==> src/rtl/serial_sub_if.sv <==
// Handshake and operand/result bundle for the bit-serial subtractor.
// The master side (a sequencer) issues start with operands and watches busy/done.
// The slave side (serial_sub) returns the difference and the borrow-out.
interface serial_sub_if #(
  parameter int WIDTH = 4
);
  logic             start;
  logic [WIDTH-1:0] a;
  logic [WIDTH-1:0] b;
  logic             b_in;
  logic             busy;
  logic             done;
  logic [WIDTH-1:0] d;
  logic             b_out;

  modport master (
    output start, a, b, b_in,
    input  busy, done, d, b_out
  );

  modport slave (
    input  start, a, b, b_in,
    output busy, done, d, b_out
  );
endinterface

==> src/rtl/serial_sub.sv <==
// Bit-serial unsigned subtractor: d = a - b - b_in, processed LSB-first.
// A single full-subtractor cell and a borrow flip-flop are reused over WIDTH
// clock cycles. The result and borrow-out are registered and held until the
// next completion.
//
// state   | meaning
// --------+------------------------------------------------------------
// S_IDLE  | waiting for start; outputs hold the last result
// S_SHIFT | one bit-step per cycle, busy=1
// S_DONE  | single-cycle done pulse; start here is accepted back-to-back
module serial_sub #(
  parameter int WIDTH = 4
) (
  input  logic        clk,
  input  logic        rst,
  serial_sub_if.slave bus
);

  localparam int CNT_W = $clog2(WIDTH + 1);

  typedef enum logic [1:0] {
    S_IDLE  = 2'd0,
    S_SHIFT = 2'd1,
    S_DONE  = 2'd2
  } state_e;

  state_e           state_q, state_d;

  logic [WIDTH-1:0] a_sr_q;
  logic [WIDTH-1:0] b_sr_q;
  logic [WIDTH-1:0] res_q;
  logic [WIDTH-1:0] res_d;
  logic [WIDTH-1:0] d_q;
  logic [CNT_W-1:0] cnt_q;
  logic             br_q;
  logic             b_out_q;

  logic             accept;
  logic             step;
  logic             last_step;
  logic             busy;
  logic             done;

  logic             ai;
  logic             bi;
  logic             diff;
  logic             br_next;

  // Full-subtractor cell operating on the current LSBs and the borrow FF.
  assign ai        = a_sr_q[0];
  assign bi        = b_sr_q[0];
  assign diff      = ai ^ bi ^ br_q;
  assign br_next   = (~ai & bi) | (~(ai ^ bi) & br_q);

  // The difference bit enters from the MSB side so that after WIDTH steps the
  // LSB computed first has reached bit 0.
  assign res_d     = {diff, res_q[WIDTH-1:1]};
  assign last_step = (cnt_q == CNT_W'(WIDTH - 1));

  // State register.
  always_ff @(posedge clk) begin
    if (rst) begin
      state_q <= S_IDLE;
    end else begin
      state_q <= state_d;
    end
  end

  // Next-state decode and handshake outputs.
  always_comb begin
    state_d = state_q;
    accept  = 1'b0;
    step    = 1'b0;
    busy    = 1'b0;
    done    = 1'b0;
    case (state_q)
      S_IDLE: begin
        if (bus.start) begin
          accept  = 1'b1;
          state_d = S_SHIFT;
        end
      end
      S_SHIFT: begin
        busy = 1'b1;
        step = 1'b1;
        if (last_step) begin
          state_d = S_DONE;
        end
      end
      S_DONE: begin
        done = 1'b1;
        if (bus.start) begin
          accept  = 1'b1;
          state_d = S_SHIFT;
        end else begin
          state_d = S_IDLE;
        end
      end
      default: begin
        state_d = S_IDLE;
      end
    endcase
  end

  // Operand shift registers, borrow FF and bit counter.
  always_ff @(posedge clk) begin
    if (rst) begin
      a_sr_q <= '0;
      b_sr_q <= '0;
      res_q  <= '0;
      br_q   <= 1'b0;
      cnt_q  <= '0;
    end else if (accept) begin
      a_sr_q <= bus.a;
      b_sr_q <= bus.b;
      res_q  <= '0;
      br_q   <= bus.b_in;
      cnt_q  <= '0;
    end else if (step) begin
      a_sr_q <= {1'b0, a_sr_q[WIDTH-1:1]};
      b_sr_q <= {1'b0, b_sr_q[WIDTH-1:1]};
      res_q  <= res_d;
      br_q   <= br_next;
      cnt_q  <= cnt_q + 1'b1;
    end
  end

  // Result registers only move on the completing bit-step.
  always_ff @(posedge clk) begin
    if (rst) begin
      d_q     <= '0;
      b_out_q <= 1'b0;
    end else if (step && last_step) begin
      d_q     <= res_d;
      b_out_q <= br_next;
    end
  end

  assign bus.busy  = busy;
  assign bus.done  = done;
  assign bus.d     = d_q;
  assign bus.b_out = b_out_q;

endmodule

==> src/flat_wrapper.sv <==
// flat-port wrapper written by rule: the top's interface ports become plain ports
module serial_sub_flat 
#(
  parameter int WIDTH = 4
)
  (clk, rst, bus_start, bus_a, bus_b, bus_b_in, bus_busy, bus_done, bus_d, bus_b_out);
  serial_sub_if #(.WIDTH(WIDTH)) bus_i ();
  input  logic clk;
  input  logic rst;
  input wire logic [$bits(bus_i.start)-1:0] bus_start;
  input wire logic [$bits(bus_i.a)-1:0] bus_a;
  input wire logic [$bits(bus_i.b)-1:0] bus_b;
  input wire logic [$bits(bus_i.b_in)-1:0] bus_b_in;
  output wire logic [$bits(bus_i.busy)-1:0] bus_busy;
  output wire logic [$bits(bus_i.done)-1:0] bus_done;
  output wire logic [$bits(bus_i.d)-1:0] bus_d;
  output wire logic [$bits(bus_i.b_out)-1:0] bus_b_out;
  assign bus_i.start = bus_start;
  assign bus_i.a = bus_a;
  assign bus_i.b = bus_b;
  assign bus_i.b_in = bus_b_in;
  assign bus_busy = bus_i.busy;
  assign bus_done = bus_i.done;
  assign bus_d = bus_i.d;
  assign bus_b_out = bus_i.b_out;
  serial_sub #(.WIDTH(WIDTH)) u_core (.clk(clk), .rst(rst), .bus(bus_i));
endmodule
==> config.mk <==
export PLATFORM = ihp-sg13g2
export DESIGN_NAME = serial_sub_flat
export DESIGN_NICKNAME = d
export VERILOG_FILES = /design/src/rtl/serial_sub_if.sv /design/src/rtl/serial_sub.sv /design/src/flat_wrapper.sv
export SDC_FILE = /design/constraint.sdc
export NUM_CORES = 1
export LEC_CHECK = 0
export CAP_MARGIN = 20
export CELL_PAD_IN_SITES_DETAIL_PLACEMENT = 0
export CELL_PAD_IN_SITES_GLOBAL_PLACEMENT = 1
export CORE_UTILIZATION = 43
export DETAILED_ROUTE_END_ITERATION = 7
export DONT_BUFFER_PORTS = 1
export HOLD_SLACK_MARGIN = 0.1
export PLACE_DENSITY = 0.87
export SLEW_MARGIN = 30
export SYNTH_ARGS = -nofsm -noshare
export SYNTH_HDL_FRONTEND = slang
export SYNTH_SLANG_ARGS = --single-unit
==> constraint.sdc <==
create_clock -name clk -period 0.9 [get_ports clk]
set_input_delay 0.18 -clock clk [delete_from_list [all_inputs] [get_ports clk]]
set_output_delay 0.18 -clock clk [all_outputs]
set_load 0.03 [all_outputs]
==> impl_metrics.toml, run 1 <==
[setup_path]
critPathCapture = "u_core.bus.d[0]"
critical_path.endpoint_type = "register"
required_ns = 0.99
crit_start = "u_core.state_q[1]"
worstReg2RegEnd = "u_core.bus.d[0]"
cp_slowest_cell = "dfrbpq_1"
regToRegSetupSlack_ns = -0.002
crit_path_start_kind = "register"
worst_path_largest_cell_delay_ns = 0.19
cp.arrival_ns = 0.99
rr_startpoint = "u_core.state_q[1]"
crit_chain = "nand2b_2 > nor3_2 > buf_2 > nand2b_1 > a21oi_1"
path_class = "register to register"
cp_max_fo = 5
rr_worst_depth = 5

[place]
dp.cells = 135
dp_hpwl_um = 2252
io_buffers = 0
gp_congestion = 0.4674

[route]
ant_nets = 0
dr.pass1.iters = 4
drt-vias-per-instance = 5.276
drt_iter0_drc = 34
wirelength_um = 3053
drc = 0
vias = 765
wl_per_cell_um = 21.06

[clock_network]
clockBufferDepth = 2
holdBufCountCts = 1
clk_pin_slew_ns = 0.07
clock_latency_ns = 0.21
cts_tree = "built"
cts_sinks = 22
clockRootBuffer = "buf_2"
h-tree-depth = 2
numCtsBuffers = 5

[die]
pin_count = 19
die_y_um = 101.7
num_tap_cells = 0
die_area_mm2 = 0.01033
fp-row-count = 17
die_w_um = 101.7
design.core.area_mm2 = 0.004257
start_util = 0.4488

[timing]
max_clock_freq_ghz = 1.108
fin_ws_ns = -0.002335
post-route-min-period_ns = 0.9023
skew_ns = 0.007082
drv_fanout = 0
post-route-period-util = 1.003
setup_violations = 4
hold_violations = 0
final_max_slew_viol_count = 0
worst-slew-pin-transition_ns = 0.2945
grt_setup_unrepaired = "yes"
maxSlewHeadroom = 0.8825
tns_ns = -0.007118

[status]
violations = "setup timing"
status = "complete, but fails checks"

[hold_path]
worstHoldPathType = "primary input to register"
min_path_cells = 1

[yosys]
synthFlopType = "dfrbpq_1"
syn-instance-count = 110
synth-seq-cells = 22
yosys_warnings = 1
synth_cell_type_count = 25
syn_area_per_cell_um2 = 17.37
yosysSeqAreaShare = 0.5641
synth.cell_area_mm2 = 0.001911

[cells_and_area]
fin_util = 0.5243
area_growth_syn_to_layout_pct = 16.81
antenna_cells = 0
stdcell_count = 145
fillers = 255
drive_above_1_share = 0.1655
num-nets-final = 157
final_cell_mix = "dfrbpq_1 (22), tiehi (22), nand2_1 (16)"

[grt]
grt_pass1_vias = 811
grt_pass1_wl_um = 4903
antenna_found_initial = 0
grt_overflow = 0
grt_max_degree = 19
grt_use_total = 0.04480

[pwr]
peakVddDrop_mv = 7.948
p_leak_nw = 132.1
powerDensity_mw_per_mm2 = 838.3

[flow_run]
cap_violations = 0
==> metrics by stage <==
stage                     cell area (um2)  hold WS [ns]  setup WS (ns)  total power [W]
after global routing                 2232     -0.009077       -0.07328         0.001942
final                                2232       0.01726      -0.002335         0.001871
after global placement               2076        0.2421        0.05651         0.001535
after floorplan                      2063        0.2725       0.002518         0.001521
after CTS                            2181       0.01641      -0.003735         0.001865
after detailed placement             2076        0.2428        0.02849         0.001539
==> worst min-delay path by stage <==
| stage | start | endpoint | slack [ns] |
|---|---|---|---|
| 6_report | rst | u_core.cnt_q[2] | 0.02 |
| 5_1_grt | rst | u_core.state_q[1] | -0.009 |
| 4_1_cts | rst | u_core.state_q[0] | 0.02 |
| 3_5_place_dp | rst | u_core.bus.d[0] | 0.24 |
| 3_3_place_gp | rst | u_core.bus.d[2] | 0.24 |
| 2_1_floorplan | u_core.a_sr_q[3] | u_core.a_sr_q[3] | 0.27 |
==> synth_stat cells, types with 2 or more instances <==
cell / number / share of area
nand2_1: 16 / 0.061
buf_1: 3 / 0.011
inv_1: 2 / 0.0057
nand2b_1: 8 / 0.038
dfrbpq_1: 22 / 0.56
mux2_2: 2 / 0.021
a21oi_1: 13 / 0.062
mux2_1: 3 / 0.028
nor2_1: 15 / 0.057
a22oi_1: 3 / 0.017
nor2b_1: 3 / 0.014
nor3_1: 5 / 0.024
xnor2_1: 3 / 0.023
==> flip-flops by register name, summed over array words and instances, names as in the netlist <==
signal / flops
u_core.bus.b_out: 1
u_core.bus.d: 4
u_core.a_sr_q: 4
u_core.cnt_q: 3
u_core.res_q: 3
u_core.br_q: 1
u_core.b_sr_q: 4
u_core.state_q: 2
==> metal layers <==
metal | up-vias | GRT usage | routed length (um)
Metal1 | 427 | - | -
Metal2 | 330 | 0.1188 | 1771
Metal3 | 8 | 0.06745 | 1242
Metal4 | 0 | 0 | 39
Metal5 | - | 0 | 0
==> worst max-delay path: cells and delay by family (launching register included) <==
family | cells | cell delay, ns
buf+inv | 1 | 0.14
compound gates | 1 | 0.06
flops | 1 | 0.19
simple gates | 3 | 0.40
==> kinds of logic after synthesis <==
logic type	after synthesis	synth area share
buf+inv	8	0.03799
compound gates	17	0.08352
xor+xnor	4	0.03039
mux	5	0.04939
other cells	1	0.003799
flops	22	0.5641
simple gates	53	0.2308
==> power breakdown <==
part / internal, W / total (W) / switching [W]
clock: 0.000118 / 0.000329 / 0.000211
sequential: 0.00136 / 0.00138 / 0.0000185
combinational: 0.0000762 / 0.000161 / 0.0000848
==> layout make-up <==
class,count,area [um2],share of cell area
tie cells,22,159.7,0.07154
flip-flops and latches,22,1078,0.4829
inverters,3,23.59,0.01057
clock buffers,5,45.36,0.02033
clock inverters,2,10.89,0.004878
repair buffers,12,137.9,0.06179
multi-input cells,79,776.6,0.3480
==> timing repair <==
item                                    in CTS  in global routing
setup buffers                                2                  0
endpoints found under the setup margin       1                 17
pin swaps                                    0                  2
resized for setup                            3                 13
hold endpoints to repair                    17                 17
(Power assumes the default switching activity.)
==> run 2: changes to the inputs <==
Settings changed: CORE_UTILIZATION 43 to 48, PLACE_DENSITY 0.87 to 0.91.
Clock period 0.9 ns to 1 ns, I/O delays scaled along.
==> run 2 against run 1 <==
Net effect: the run ends with fanout limit unresolved; sequential cell count stayed put; register-to-register slack better by 0.07 ns; wire length is 7.7% lower; worst hold slack gained 0.11 ns; combinational power down 14%; clock skew up 0.0037 ns; sequential power shrank 10%; clock-buffer cell count is the same; clock power shrank 14%; global-route usage rose by 0.12 points; fmax down 3.6%; cell area is 2.0% lower; highest routed layer unchanged.
==> impl_metrics.toml, run 2 (synthesis gave the netlist of run 1 again) <==
[die]
die_w_um = 98.09
num_tap_cells = 0
design.core.area_mm2 = 0.003774
die_area_mm2 = 0.009622
start_util = 0.5062
pin_count = 19
die_y_um = 98.09
fp-row-count = 16

[route]
drc = 0
metal3_length_um = 1171
wirelength_um = 2818
dr_wl_metal4_um = 32
wl_per_cell_um = 19.71
topRoutingLayerUsed = "Metal4"
dr.pass1.iters = 4
ant_nets = 0
vias = 747
drt-vias-per-instance = 5.224
routedLengthmetal2_um = 1614
drt_iter0_drc = 27

[pwr]
pwr-share-seq = 0.747
power.total_w = 0.001664
powerDensity_mw_per_mm2 = 761.2
pwr-share-comb = 0.083
p_int_w = 0.001394
p_sw_frac = 0.1621
p_leak_nw = 106.4
pwr-share-clk = 0.171
peakVddDrop_mv = 3.842
p_switching_w = 0.0002698

[cells_and_area]
area_growth_syn_to_layout_pct = 14.43
final_cell_mix = "dfrbpq_1 (22), tiehi (22), nand2_1 (16)"
drive_above_1_share = 0.09091
finish.instance_area_mm2 = 0.002186
antenna_cells = 0
num-nets-final = 155
stdcell_count = 143

[grt]
grt_pass1_vias = 777
grt_max_degree = 19
grt_pass1_wl_um = 4579
antenna_found_initial = 0
grt_overflow = 0
grt_use_total = 0.04596

[setup_path]
worstReg2RegEnd = "u_core.bus.d[2]"
rr_worst_depth = 5
required_ns = 1.06
rr_startpoint = "u_core.cnt_q[0]"
crit_path_start_kind = "register"
path_class = "register to register"
cp.arrival_ns = 1.00
cp_max_fo = 6
critical_path.endpoint_type = "register"
regToRegSetupSlack_ns = 0.06

[timing]
post-route-period-util = 0.9364
max_clock_freq_ghz = 1.068
drv_fanout = 1
setup_violations = 0
skew_ns = 0.01078
maxSlewHeadroom = 0.8769
fin_ws_ns = 0.06363
final_max_slew_viol_count = 0
post-route-min-period_ns = 0.9364
hold_violations = 0
tns_ns = 0
worst-slew-pin-transition_ns = 0.3087

[clock_network]
numCtsBuffers = 5
clockRootBuffer = "buf_2"
clockBufferDepth = 2
clk_pin_slew_ns = 0.07
clock_latency_ns = 0.20
h-tree-depth = 2
cts_sinks = 22
cts_tree = "built"

[place]
gp_congestion = 0.4572
dp.cells = 131
dp_hpwl_um = 2223
placed_area_mm2 = 0.002061
place_ws_ns = 0.06065
io_buffers = 0

[hold_path]
holdPathEnd = "u_core.a_sr_q[2]"
worstHoldPathType = "primary input to register"
hold_start = "bus_a[2]"
min_path_cells = 2

[status]
violations = "fanout limit"
status = "complete, but fails checks"

[flow_run]
cap_violations = 0
==> run 2: through the flow <==
stage,utilization,hold WS [ns]
2_1_floorplan,-,0.2725
3_5_place_dp,0.5462,0.2627
3_3_place_gp,0.5462,0.2604
5_1_grt,0.5793,0.1038
4_1_cts,0.5663,0.03999
6_report,0.5793,0.1271
==> run 2: critical path, cell delays in order (launching register included) <==
cell      delay [ns]
dfrbpq_1        0.21
nand2_1         0.11
nor3_2          0.19
buf_2           0.15
nand2b_1        0.08
a21oi_1         0.06
==> run 2: how the worst max path moves through the flow <==
stage | startpoint | to
floorplan | u_core.state_q[1] | u_core.bus.b_out
global placement | bus_start | u_core.a_sr_q[1]
detailed placement | u_core.state_q[1] | u_core.bus.d[1]
CTS | u_core.state_q[1] | u_core.bus.d[2]
global route | u_core.cnt_q[0] | u_core.bus.d[3]
finish | u_core.cnt_q[0] | u_core.bus.d[2]
==> run 2: area by class of cell <==
class | instances | area [um2]
multi-input cells | 79 | 753.0
repair buffers | 10 | 117.9
clock buffers | 5 | 45.36
flip-flops and latches | 22 | 1078
inverters | 3 | 21.77
clock inverters | 2 | 10.89
tie cells | 22 | 159.7
fillers | 209 | 1588
==> run 2: repair_timing <==
item / in CTS / in global routing
endpoints found under the setup margin: 1 / 5
gates resized for setup: 1 / 1
hold buffers: 1 / 2
pin swaps: 0 / 1
endpoints found under the hold margin: 17 / 17
setup buffers: 0 / 2
==> run 2: power groups by stage <==
stage          sequential [W]  clock [W]  combinational (W)
6_report              0.00124   0.000284           0.000138
5_1_grt               0.00124   0.000339           0.000157
4_1_cts               0.00124   0.000300           0.000127
3_5_place_dp          0.00126          0           0.000122
3_3_place_gp          0.00126          0           0.000120
2_1_floorplan         0.00126          0           0.000109
==> run 2: per-layer routing <==
| metal | global-route usage | up-vias |
|---|---|---|
| Metal5 | 0 | - |
| Metal4 | 0 | 0 |
| Metal3 | 0.06963 | 5 |
| Metal2 | 0.1208 | 319 |
| Metal1 | - | 423 |
==> run 3: changes to the inputs <==
==> constraint.sdc (replaced) <==
create_clock -name clk -period 1 [get_ports clk]
set_input_delay 0.05 -clock clk [delete_from_list [all_inputs] [get_ports clk]]
set_output_delay 0.05 -clock clk [all_outputs]
set_load 0.03 [all_outputs]
==> run 3 against run 2 <==
Net effect: the flow now finishes without violations; clock skew decreased by 0.0073 ns; largest cell class unchanged; sequential cell count unchanged; setup slack improved by 0.021 ns; cell area increased by 5.9%; non-clock buffer count increased by 9; clock power decreased by 2%; critical path type unchanged; total power increased by 0.74%; wire length increased by 5.4%.
==> impl_metrics.toml, run 3 (synthesis gave the netlist of run 1 again) <==
[cells_and_area]
stdcell_count = 152
area_growth_syn_to_layout_pct = 21.18
antenna_cells = 0
drive_above_1_share = 0.09868
num-nets-final = 164
final_cell_mix = "dfrbpq_1 (22), tiehi (22), nand2_1 (15), nor2_1 (15), a21oi_1 (13)"
fin_util = 0.6135

[route]
dr.pass1.iters = 4
wl_per_cell_um = 19.53
topRoutingLayerUsed = "Metal4"
drt_iter0_drc = 29
metal3_length_um = 1242
drc = 0
drt-vias-per-instance = 5.072
ant_nets = 0
dr_wl_metal4_um = 38
vias = 771
wirelength_um = 2969
routedLengthmetal2_um = 1689

[setup_path]
cp_num_buf_inv = 1
required_ns = 1.07
cp.arrival_ns = 0.99
critPathCapture = "u_core.bus.d[3]"
worst_path_largest_cell_delay_ns = 0.22
rr_worst_depth = 5
critical_path.endpoint_type = "register"
rr_startpoint = "u_core.state_q[0]"
crit_path_start_kind = "register"
critical_path_depth = 5
crit_chain = "nand2b_2 > nor3_2 > buf_2 > nand2b_1 > a21oi_1"
critical_path.top_delay_family = "simple AND/OR/NAND/NOR gates"
cp_slowest_cell = "dfrbpq_1"
crit_start = "u_core.state_q[0]"
worstReg2RegEnd = "u_core.bus.d[3]"
path_class = "register to register"
regToRegSetupSlack_ns = 0.08
cp_max_fo = 6

[clock_network]
clockBufferDepth = 2
h-tree-depth = 2
numCtsBuffers = 5
cts_sinks = 22
cts_tree = "built"
clk_pin_slew_ns = 0.06
clock_latency_ns = 0.19
clockRootBuffer = "buf_2"

[timing]
setup_violations = 0
post-route-period-util = 0.9151
worst-slew-pin-transition_ns = 0.3109
grt_setup_unrepaired = "yes"
skew_ns = 0.003487
drv_fanout = 0
maxSlewHeadroom = 0.8760
max_clock_freq_ghz = 1.093
post-route-min-period_ns = 0.9151
hold_violations = 0
final_max_slew_viol_count = 0

[die]
die_y_um = 98.09
die_w_um = 98.09
pin_count = 19
design.core.area_mm2 = 0.003774
fp-row-count = 16
die_area_mm2 = 0.009622
num_tap_cells = 0
start_util = 0.5062

[grt]
grt_max_degree = 19
grt_pass1_vias = 839
antenna_found_initial = 0
grt_use_total = 0.05087
grt_overflow = 0
grt_pass1_wl_um = 5112

[pwr]
peakVddDrop_mv = 9.244
p_leak_nw = 101.0
powerDensity_mw_per_mm2 = 724.1

[place]
dp_hpwl_um = 2163
gp_congestion = 0.4581
dp.cells = 131
io_buffers = 0

[status]
status = "complete, no violations"

[hold_path]
worstHoldPathType = "primary input to register"

[flow_run]
cap_violations = 0
run 3: changes by cell type in the layout (fill, tap and decap cells not counted):
cell / change
buf_2: +2
buf_8: -1
dlygate4sd3_1: +8
nand2_1: -1
nand2_2: +1
run 3: power by group:
| part | total (W) | internal (W) | switching [W] |
|---|---|---|---|
| Combinational | 0.000155 | 0.0000752 | 0.0000794 |
| Sequential | 0.00124 | 0.00123 | 0.0000165 |
| Clock | 0.000278 | 0.000106 | 0.000172 |
| Total | 0.00168 | 0.00141 | 0.000268 |
run 3: worst min-delay path by stage:
stage                   start               end  slack, ns  cells past startpoint
global placement          rst  u_core.b_sr_q[0]       0.11                      1
finish              bus_start  u_core.a_sr_q[0]       0.14                      3
CTS                 bus_start  u_core.b_sr_q[0]       0.12                      3
detailed placement        rst  u_core.b_sr_q[0]       0.11                      1
floorplan            bus_a[3]  u_core.a_sr_q[3]       0.15                      2
global route        bus_start  u_core.a_sr_q[0]       0.13                      3
run 3: per-layer routing:
metal	global-route usage	up-vias
Metal1	-	441
Metal2	0.1318	321
Metal3	0.07853	9
Metal4	0	0
Metal5	0	-
run 3: per-stage QoR:
stage          worst slack, ns  power [W]  setup TNS (ns)  cell area [um2]  hold slack [ns]
3_5_place_dp           0.06187   0.001381               0             2048           0.1107
6_report               0.08495   0.001677               0             2315           0.1387
3_3_place_gp            0.1155   0.001379               0             2048           0.1097
2_1_floorplan          0.08518   0.001369               0             2063           0.1510
4_1_cts                0.02708   0.001684               0             2284           0.1249
5_1_grt             -0.0008751   0.001751      -0.0008751             2315           0.1286
run 3: what timing repair did:
action                                  in CTS  in global routing
resized for setup                            0                  3
hold endpoints to repair                    22                  0
hold buffers                                11                  0
endpoints found under the setup margin       0                  4
setup buffers                                0                  1
run 3: tightest hold or removal path, delay by kind of cell:
kind               cells  cell delay, ns
AOI/OAI and AO/OA      2            0.15
and+or+nand+nor        1            0.10
run 3: final cells by class:
| class | instances | area, um2 |
|---|---|---|
| fillers | 202 | 1459 |
| flip-flops and latches | 22 | 1078 |
| multi-input cells | 79 | 756.6 |
| repair buffers | 19 | 243.1 |
| tie cells | 22 | 159.7 |
| clock buffers | 5 | 45.36 |
| inverters | 3 | 21.77 |
| clock inverters | 2 | 10.89 |
